===== src/rtl/cs_sequencer.sv =====
// rtl/cs_sequencer.sv - control-store address sequencer with optional return-address stack
//
// Registers the control-store address (CSAR) and picks the next address each
// unstalled cycle from: increment, jump, opcode decode, conditional jump,
// microsubroutine call or return. Optional LIFO return stack.
//
// Build option: CSSEQ_STACK_EN
//   defined   - return stack, CALL/RET/CCALL, stack level and sticky flags built
//   undefined - no stack; CALL=JUMP, RET=NEXT, CCALL=CJUMP; stack outputs tied 0
//
// Ports:
//   CSSEQ_CLOCK_50            in   system clock, rising edge
//   CSSEQ_ResetInLow_In       in   asynchronous reset, active low
//   CSSEQ_Stall_In            in   1 = hold CSAR, stack and flags
//   CSSEQ_Tipo_InBus          in   next-address type
//   CSSEQ_JumpAddress_InBus   in   jump / call target
//   CSSEQ_DecodeOp_InBus      in   opcode bits for decode mapping
//   CSSEQ_Cond_InBus          in   condition flags (bit0 = C)
//   CSSEQ_CondSel_InBus       in   flag index for conditional types
//   CSSEQ_CondInvert_In       in   invert the selected flag
//   CSSEQ_CSAddress_OutBus    out  registered CSAR
//   CSSEQ_StackLevel_OutBus   out  number of valid stack entries
//   CSSEQ_StackOverflow_Out   out  sticky: taken call while stack full
//   CSSEQ_StackUnderflow_Out  out  sticky: return while stack empty

module cs_sequencer #(
    parameter int DATAWIDTH_CSADDRESS = 11,
    parameter int DATAWIDTH_OPS       = 8,
    parameter int DATAWIDTH_CBL       = 3,
    parameter int DATAWIDTH_COND      = 4,
    parameter int DATAWIDTH_CSEL      = 2,
    parameter int STACK_DEPTH         = 4,
    parameter int DECODE_SHIFT        = 2,
    parameter int RESET_ADDRESS       = 0
) (
    input  logic                               CSSEQ_CLOCK_50,
    input  logic                               CSSEQ_ResetInLow_In,
    input  logic                               CSSEQ_Stall_In,
    input  logic [DATAWIDTH_CBL-1:0]           CSSEQ_Tipo_InBus,
    input  logic [DATAWIDTH_CSADDRESS-1:0]     CSSEQ_JumpAddress_InBus,
    input  logic [DATAWIDTH_OPS-1:0]           CSSEQ_DecodeOp_InBus,
    input  logic [DATAWIDTH_COND-1:0]          CSSEQ_Cond_InBus,
    input  logic [DATAWIDTH_CSEL-1:0]          CSSEQ_CondSel_InBus,
    input  logic                               CSSEQ_CondInvert_In,
    output logic [DATAWIDTH_CSADDRESS-1:0]     CSSEQ_CSAddress_OutBus,
    output logic [$clog2(STACK_DEPTH+1)-1:0]   CSSEQ_StackLevel_OutBus,
    output logic                               CSSEQ_StackOverflow_Out,
    output logic                               CSSEQ_StackUnderflow_Out
);

    localparam int W    = DATAWIDTH_CSADDRESS;
    localparam int LW   = $clog2(STACK_DEPTH + 1);
    localparam int DW   = DATAWIDTH_CSADDRESS + DATAWIDTH_OPS + DECODE_SHIFT;
    localparam int CEXT = 2 ** DATAWIDTH_CSEL;

    typedef enum logic [2:0] {
        TIPO_NEXT   = 3'b000,
        TIPO_JUMP   = 3'b001,
        TIPO_DECODE = 3'b010,
        TIPO_CJUMP  = 3'b011,
        TIPO_CALL   = 3'b100,
        TIPO_RET    = 3'b101,
        TIPO_CCALL  = 3'b110,
        TIPO_RSVD   = 3'b111
    } tipo_t;

    tipo_t          tipo;
    logic [W-1:0]   csar_q, csar_d;
    logic [W-1:0]   inc_addr;
    logic [W-1:0]   dec_addr;
    logic [CEXT-1:0] cond_ext;
    logic           cond_bit;

    assign tipo     = tipo_t'(CSSEQ_Tipo_InBus);
    assign inc_addr = csar_q + W'(1);

    // Decode target: MSB forced high, opcode shifted in, excess bits dropped.
    assign dec_addr = (W'(1) << (W - 1)) | W'(DW'(CSSEQ_DecodeOp_InBus) << DECODE_SHIFT);

    // Zero-extending the flags to the full select range makes out-of-range
    // selects read as 0 without a separate compare.
    assign cond_ext = CEXT'(CSSEQ_Cond_InBus);
    assign cond_bit = cond_ext[CSSEQ_CondSel_InBus] ^ CSSEQ_CondInvert_In;

`ifdef CSSEQ_STACK_EN
    logic [W-1:0]  stack_q [STACK_DEPTH];
    logic [W-1:0]  stack_d [STACK_DEPTH];
    logic [LW-1:0] level_q, level_d;
    logic          ovf_q, ovf_d;
    logic          unf_q, unf_d;
    logic [W-1:0]  top_addr;
    logic          push_req;

    // Top of stack is the entry just below the current level.
    always_comb begin
        top_addr = '0;
        for (int i = 0; i < STACK_DEPTH; i++) begin
            if (level_q == LW'(i + 1)) begin
                top_addr = stack_q[i];
            end
        end
    end
`endif

    always_comb begin
        csar_d = csar_q;
`ifdef CSSEQ_STACK_EN
        level_d  = level_q;
        ovf_d    = ovf_q;
        unf_d    = unf_q;
        stack_d  = stack_q;
        push_req = 1'b0;
`endif
        if (!CSSEQ_Stall_In) begin
            csar_d = inc_addr;
            case (tipo)
                TIPO_JUMP:   csar_d = CSSEQ_JumpAddress_InBus;
                TIPO_DECODE: csar_d = dec_addr;
                TIPO_CJUMP: begin
                    if (cond_bit) begin
                        csar_d = CSSEQ_JumpAddress_InBus;
                    end
                end
                TIPO_CALL: begin
                    csar_d = CSSEQ_JumpAddress_InBus;
`ifdef CSSEQ_STACK_EN
                    push_req = 1'b1;
`endif
                end
                TIPO_RET: begin
`ifdef CSSEQ_STACK_EN
                    // Empty-stack return falls through to the increment.
                    if (level_q == '0) begin
                        unf_d = 1'b1;
                    end else begin
                        csar_d  = top_addr;
                        level_d = level_q - LW'(1);
                    end
`endif
                end
                TIPO_CCALL: begin
                    if (cond_bit) begin
                        csar_d = CSSEQ_JumpAddress_InBus;
`ifdef CSSEQ_STACK_EN
                        push_req = 1'b1;
`endif
                    end
                end
                default: ;
            endcase
`ifdef CSSEQ_STACK_EN
            // A push into a full stack is dropped; the jump itself still happens.
            if (push_req) begin
                if (level_q == LW'(STACK_DEPTH)) begin
                    ovf_d = 1'b1;
                end else begin
                    for (int i = 0; i < STACK_DEPTH; i++) begin
                        if (level_q == LW'(i)) begin
                            stack_d[i] = inc_addr;
                        end
                    end
                    level_d = level_q + LW'(1);
                end
            end
`endif
        end
    end

    always_ff @(posedge CSSEQ_CLOCK_50 or negedge CSSEQ_ResetInLow_In) begin
        if (!CSSEQ_ResetInLow_In) begin
            csar_q <= W'(RESET_ADDRESS);
        end else begin
            csar_q <= csar_d;
        end
    end

    assign CSSEQ_CSAddress_OutBus = csar_q;

`ifdef CSSEQ_STACK_EN
    always_ff @(posedge CSSEQ_CLOCK_50 or negedge CSSEQ_ResetInLow_In) begin
        if (!CSSEQ_ResetInLow_In) begin
            level_q <= '0;
            ovf_q   <= 1'b0;
            unf_q   <= 1'b0;
            for (int i = 0; i < STACK_DEPTH; i++) begin
                stack_q[i] <= '0;
            end
        end else begin
            level_q <= level_d;
            ovf_q   <= ovf_d;
            unf_q   <= unf_d;
            stack_q <= stack_d;
        end
    end

    assign CSSEQ_StackLevel_OutBus  = level_q;
    assign CSSEQ_StackOverflow_Out  = ovf_q;
    assign CSSEQ_StackUnderflow_Out = unf_q;
`else
    assign CSSEQ_StackLevel_OutBus  = '0;
    assign CSSEQ_StackOverflow_Out  = 1'b0;
    assign CSSEQ_StackUnderflow_Out = 1'b0;
`endif

endmodule

===== config.mk =====
export PLATFORM = ihp-sg13g2
export DESIGN_NAME = cs_sequencer
export DESIGN_NICKNAME = d
export VERILOG_FILES = /design/src/rtl/cs_sequencer.sv
export SDC_FILE = /design/constraint.sdc
export NUM_CORES = 1
export LEC_CHECK = 0
export BUFFER_PORTS_ARGS = -buffer_cell sg13g2_buf_2
export CORE_MARGIN = 25
export CORE_UTILIZATION = 30
export DETAILED_ROUTE_END_ITERATION = 10
export GPL_TIMING_DRIVEN = 1
export PLACE_DENSITY = 0.62
export SLEW_MARGIN = 10
export SYNTH_ARGS = -nofsm -noshare
export SYNTH_HDL_FRONTEND = slang
export SYNTH_SLANG_ARGS = --single-unit

===== constraint.sdc =====
create_clock -name CSSEQ_CLOCK_50 -period 1 [get_ports CSSEQ_CLOCK_50]
set_input_delay 0.05 -clock CSSEQ_CLOCK_50 [delete_from_list [all_inputs] [get_ports CSSEQ_CLOCK_50]]
set_output_delay 0.05 -clock CSSEQ_CLOCK_50 [all_outputs]
set_load 0.1 [all_outputs]

==> results of run 1 <==
==> area by class of cell <==
type	instances	share of cell area
Clock buffer	3	0.0169
Multi-Input combinational cell	110	0.481
Sequential cell	11	0.215
Tie cell	5	0.0141
Inverter	5	0.0113
Timing Repair Buffer	78	0.260
Clock inverter	1	0.00212
==> path summary, 6_finish.rpt <==
check | endpoint | slack (ns) | from | depth (start not counted)
min in group CSSEQ_CLOCK_50 | CSSEQ_CSAddress_OutBus[9] | 0.07 | CSSEQ_DecodeOp_InBus[7] | 3
max in group asynchronous | CSSEQ_CSAddress_OutBus[8] | 0.73 | CSSEQ_ResetInLow_In | 2
worst max register to register | CSSEQ_CSAddress_OutBus[6] | 0.04 | CSSEQ_CSAddress_OutBus[1] | 6
worst min register to register | CSSEQ_CSAddress_OutBus[7] | 0.36 | CSSEQ_CSAddress_OutBus[7] | 2
worst min-delay path | CSSEQ_CSAddress_OutBus[2] | 0.06 | CSSEQ_ResetInLow_In | 1
worst max-delay path | CSSEQ_CSAddress_OutBus[6] | 0.04 | CSSEQ_CSAddress_OutBus[1] | 6
==> report_power, final <==
| part | total, mW | switching, mW | internal (mW) |
|---|---|---|---|
| Sequential | 0.882 | 0.0938 | 0.788 |
| Clock | 0.214 | 0.100 | 0.113 |
| Combinational | 1.10 | 0.797 | 0.305 |
==> metrics by stage <==
| stage | power [mW] | std cells |
|---|---|---|
| after floorplan | 1.69 | 146 |
| after global placement | 1.98 | 207 |
| after detailed placement | 1.98 | 207 |
| after CTS | 2.20 | 213 |
| after global routing | 2.31 | 213 |
| final | 2.20 | 213 |
==> cell usage in the layout (no fill, tap or decap), types with 2 or more instances in the layout <==
| cell | n |
|---|---|
| nand3_1 | 16 |
| mux2_2 | 2 |
| a221oi_1 | 5 |
| xnor2_1 | 2 |
| nand2_1 | 11 |
| or2_1 | 3 |
| nor4_1 | 4 |
| a22oi_1 | 13 |
| buf_1 | 28 |
| and2_1 | 7 |
| dfrbpq_1 | 3 |
| inv_1 | 5 |
| o21ai_1 | 6 |
| and3_1 | 3 |
| nor2b_1 | 5 |
| tielo | 5 |
| nand4_1 | 11 |
| nor2_1 | 4 |
| buf_2 | 48 |
| buf_4 | 5 |
| nor4_2 | 8 |
| dfrbpq_2 | 8 |
==> synth_stat cells <==
| library cell | count | area share |
|---|---|---|
| and4_1 | 1 | 0.0077 |
| or2_1 | 3 | 0.014 |
| and3_1 | 3 | 0.020 |
| tielo | 1 | 0.0038 |
| a221oi_1 | 5 | 0.038 |
| xnor2_1 | 2 | 0.015 |
| buf_8 | 1 | 0.012 |
| nand4_1 | 11 | 0.063 |
| inv_2 | 1 | 0.0038 |
| xor2_1 | 1 | 0.0077 |
| or4_2 | 1 | 0.0086 |
| buf_2 | 4 | 0.019 |
| nor3_1 | 1 | 0.0048 |
| nor2b_1 | 5 | 0.024 |
| inv_1 | 4 | 0.011 |
| a21o_1 | 1 | 0.0067 |
| nand3_1 | 16 | 0.077 |
| o21ai_1 | 6 | 0.029 |
| nand2_1 | 11 | 0.042 |
| nor4_2 | 3 | 0.034 |
| buf_1 | 8 | 0.031 |
| a21oi_1 | 1 | 0.0048 |
| and2_1 | 7 | 0.033 |
| a22oi_1 | 13 | 0.074 |
| nand3b_1 | 1 | 0.0067 |
| nor2_1 | 5 | 0.019 |
| nor4_1 | 9 | 0.052 |
| nor2b_2 | 1 | 0.0067 |
| mux2_1 | 1 | 0.0096 |
| mux2_2 | 2 | 0.021 |
| dfrbpq_1 | 11 | 0.28 |
| buf_4 | 2 | 0.015 |
==> logic make-up (layout without fill, tap and decap cells) <==
family,count (synthesis),after routing,synth area share
simple gates,78,78,0.413
compound gates,26,26,0.153
buf+inv,20,87,0.0928
flops,11,11,0.284
xor+xnor,3,3,0.0230
mux,3,3,0.0306
other cells,1,5,0.00383
==> per-layer routing <==
metal / wire [um] / share of wire
Metal5: 0 / 0
Metal4: 112 / 0.022
Metal3: 2380 / 0.46
Metal2: 2680 / 0.52
==> repair_timing <==
action / 4_1_cts / 5_1_grt
setup endpoints to repair: 2 / 7
pin swaps: 1 / 6
setup buffers: 2 / 0
gates resized for setup: 3 / 5
==> flow_summary.ini, run 1 <==
[global_route]
grt_max_degree = 9
antenna_found_initial = 0
grt-ovfl-total = 0
grt_pass1_wl_mm = 7.83
grt_usage = 0.0416
busiest_layer = Metal2
grtUsagemetal2 = 0.0982
grt_pass1_vias = 1314
grt_use_metal3 = 0.0711
globalRoutemetal4Util = 0

[critical_path]
path_buf_inv = 1
worstPathRequired_ns = 1.05
cp_top_family = simple AND/OR/NAND/NOR gates
cp_slowest_stage_delay_ns = 0.21
arrival_ns = 1.02
cp_slowest_cell = and4_2
worstSetupPathType = reg2reg
worstSetupStartpointType = flip-flop
cp_common_cell = nand3_1
end_kind = flip-flop
crit_path_max_fanout = 3
cp_cell_sequence = and4_2 > buf_2 > nand3_1 > nor4_2 > a22oi_1 > nand3_1

[job]
max-cap-violations = 0

[clock_network]
holdBufCountCts = 0
clkSinkCount = 11
cts_tree = built
clock_latency_ns = 0.17
clockBufferDepth = 2
clk_pin_slew_ns = 0.04
cts_max_level = 1
numCtsBuffers = 3
clock_tree.root_cell = buf_4

[timing]
hold_slack_ns = 0.0627
maxSlewHeadroom = 0.912
fin_crit_ns = 0.963
worstMarginPinSlew_ns = 0.220
timing.final.crit_share = 0.963
fmax_ghz = 1.04
setup_viol = 0
hold_viol_final = 0
slew_viol_final = 0
tns_ns = 0
rsz0062_at_grt = true
worst_slack_ns = 0.0371
drv_fanout = 0
fin_worst_skew_ns = 0.00143

[route]
wl_mm = 5.18
drt_first_iter_violations = 105
wire_per_inst_um = 24.3
remaining_drc_errors = 0
num_vias = 1239
avgViaCountPerCell = 5.82
ant_nets = 0
dr.pass1.iters = 4

[synth]
synthCells = 142
ys_ff_latch = 11
syn_area_um2 = 1900
synth.distinct_cells = 32
yosysSeqAreaShare = 0.284
synth_warnings = 1
syn_area_per_cell_um2 = 13.4

[power_and_ir_drop]
powerDensity_nw_per_um2 = 855
cellLeakagePower_nw = 218
peakVddDrop_v = 0.00561

[final_layout]
synthToLayoutAreaGrowth_pct = 35.5
largest_register_ff_count = 11
seqCellArea_um2 = 553
drive_gt1_frac = 0.357
multi_input_area_um2 = 1240
fin_area_um2 = 2570
fin_nets = 246
fin_util = 0.432
fillers = 403
antenna_cells = 0

[worst_hold_path]
min_path_type = in2async

[floorplan]
io_pins = 48
initial_utilization = 0.319
die_h_um = 130
coreArea_um2 = 5950
taps = 0
design.die.area_um2 = 16800
dieWidth_um = 130
rows = 20

[placement]
place_area_um2 = 2450
place.detailed.hpwl_mm = 4.30
gp_congestion = 0.513
port_buffers = 42
place_ws_ns = -0.130

[outcome]
status = finished clean
Power figures use the tool's default switching activity.
==> run 2, diff against run 1 <==
- SETUP_SLACK_MARGIN: default -> 0.2
==> flow_summary.ini, run 2 (same netlist as run 1, synthesis figures left out) <==
[critical_path]
cp_common_cell = nor4_2
cp_slowest_cell = dfrbpq_2
end_kind = flip-flop
cp_slowest_stage_delay_ns = 0.20
r2r_slack_ns = 0.00009
worstSetupStartpoint = CSSEQ_CSAddress_OutBus[1]
arrival_ns = 1.05
path_buf_inv = 2
r2r_end = CSSEQ_CSAddress_OutBus[10]
cp_cell_sequence = and4_1 > nand4_1 > buf_2 > buf_1 > nor4_2 > nor4_2
worstPathRequired_ns = 1.05
worstSetupStartpointType = flip-flop
worstSetupPathType = reg2reg
cp_top_family = simple AND/OR/NAND/NOR gates
r2r_start = CSSEQ_CSAddress_OutBus[1]
crit_path_max_fanout = 4
r2r_cells = 6

[timing]
rsz0062_at_grt = true
fmax_ghz = 1.00
slew_viol_final = 0
drv_fanout = 0
fin_worst_skew_ns = 0.00159
worst_slack_ns = 0.0000905
hold_slack_ns = 0.0732
timing.final.crit_share = 1.00
hold_viol_final = 0
worstMarginPinSlew_ns = 0.220
maxSlewHeadroom = 0.912
setup_viol = 0
fin_crit_ns = 1.00

[route]
num_vias = 1362
wl_mm = 5.82
wire_per_inst_um = 25.6
remaining_drc_errors = 0
dr.pass1.iters = 4
drt_first_iter_violations = 92
dr_wl_metal3_mm = 2.62
wl_metal2_mm = 2.93
ant_nets = 0
metal4_length_um = 269
avgViaCountPerCell = 6.00

[final_layout]
final_common_cell = buf_2
antenna_cells = 0
instances_no_fill = 227
drive_gt1_frac = 0.401
synthToLayoutAreaGrowth_pct = 51.5
fin_nets = 260
largest_register_ff_count = 11
multi_input_area_um2 = 1280
seqCellArea_um2 = 553
mostFrequentLayoutCells = buf_2, buf_1, nand3_1
fillers = 373

[clock_network]
cts_max_level = 1
holdBufCountCts = 0
clk_pin_slew_ns = 0.05
clockBufferDepth = 2
cts_tree = built
clock_tree.root_cell = buf_4
clkSinkCount = 11
clock_latency_ns = 0.17
numCtsBuffers = 3

[worst_hold_path]
min_to = CSSEQ_CSAddress_OutBus[9]
min_path_type = in2reg
holdPathStages = 3
hold_start = CSSEQ_DecodeOp_InBus[7]

[global_route]
grt_usage = 0.0457
grt_use_metal3 = 0.0739
grt-ovfl-total = 0
globalRoutemetal4Util = 0
antenna_found_initial = 0
grtUsagemetal2 = 0.113
busiest_layer = Metal2
grt_pass1_vias = 1367
grt_max_degree = 9
grt_pass1_wl_mm = 8.60

[floorplan]
initial_utilization = 0.319
io_pins = 48
coreArea_um2 = 5950
design.die.area_um2 = 16800
rows = 20
taps = 0
dieWidth_um = 130
die_h_um = 130

[job]
max-cap-violations = 0

[placement]
dp.cells = 207
place.detailed.hpwl_mm = 4.42
place_ws_ns = -0.176
gp_congestion = 0.515
port_buffers = 42

[outcome]
status = finished clean

[power_and_ir_drop]
total_power_mw = 2.42
peakVddDrop_v = 0.00558
powerDensity_nw_per_um2 = 843
cellLeakagePower_nw = 208
run 2: area by class of cell:
class                   count  area share
clock inverters             1     0.00189
repair buffers             92       0.323
inverters                   5      0.0101
clock buffers               3      0.0151
multi-input cells         110       0.445
flip-flops and latches     11       0.192
tie cells                   5      0.0126
run 2: how the worst max path moves through the flow:
stage / end / slack (ns) / cells past startpoint
floorplan: CSSEQ_CSAddress_OutBus[9] / -0.21 / 5
global placement: CSSEQ_CSAddress_OutBus[7] / -0.16 / 7
detailed placement: CSSEQ_CSAddress_OutBus[6] / -0.18 / 7
CTS: CSSEQ_CSAddress_OutBus[6] / 0.04 / 6
global route: CSSEQ_CSAddress_OutBus[9] / -0.07 / 6
finish: CSSEQ_CSAddress_OutBus[10] / 0.00009 / 6
run 2: per-stage QoR:
step           setup TNS, ns   util  area, um^2
2_1_floorplan         -0.626      -        1970
3_3_place_gp           -1.51  0.413        2450
3_5_place_dp           -1.63  0.413        2450
4_1_cts                    0  0.453        2700
5_1_grt               -0.286  0.483        2880
6_report                   0  0.483        2880
run 2: per-layer routing:
metal / share of wire / vias to the layer above
Metal3: 0.45 / 44
Metal1: - / 709
Metal5: 0 / -
Metal2: 0.50 / 609
Metal4: 0.046 / 0
run 2: timing repair:
item	CTS	global route
setup buffers	11	5
resized for setup	13	19
pin swaps	12	18
endpoints found under the setup margin	12	14
run 2: where the power goes:
| group | total, mW | internal (mW) | switching, mW |
|---|---|---|---|
| Clock | 0.217 | 0.113 | 0.103 |
| Combinational | 1.33 | 0.459 | 0.867 |
| Sequential | 0.881 | 0.787 | 0.0931 |
| Total | 2.42 | 1.36 | 1.06 |
run 2: worst register-to-register path: stages, from the launching register on:
cell and delay, ns:
dfrbpq_2 0.20, and4_1 0.19, nand4_1 0.11, buf_2 0.13, buf_1 0.08, nor4_2 0.10
nor4_2 0.07
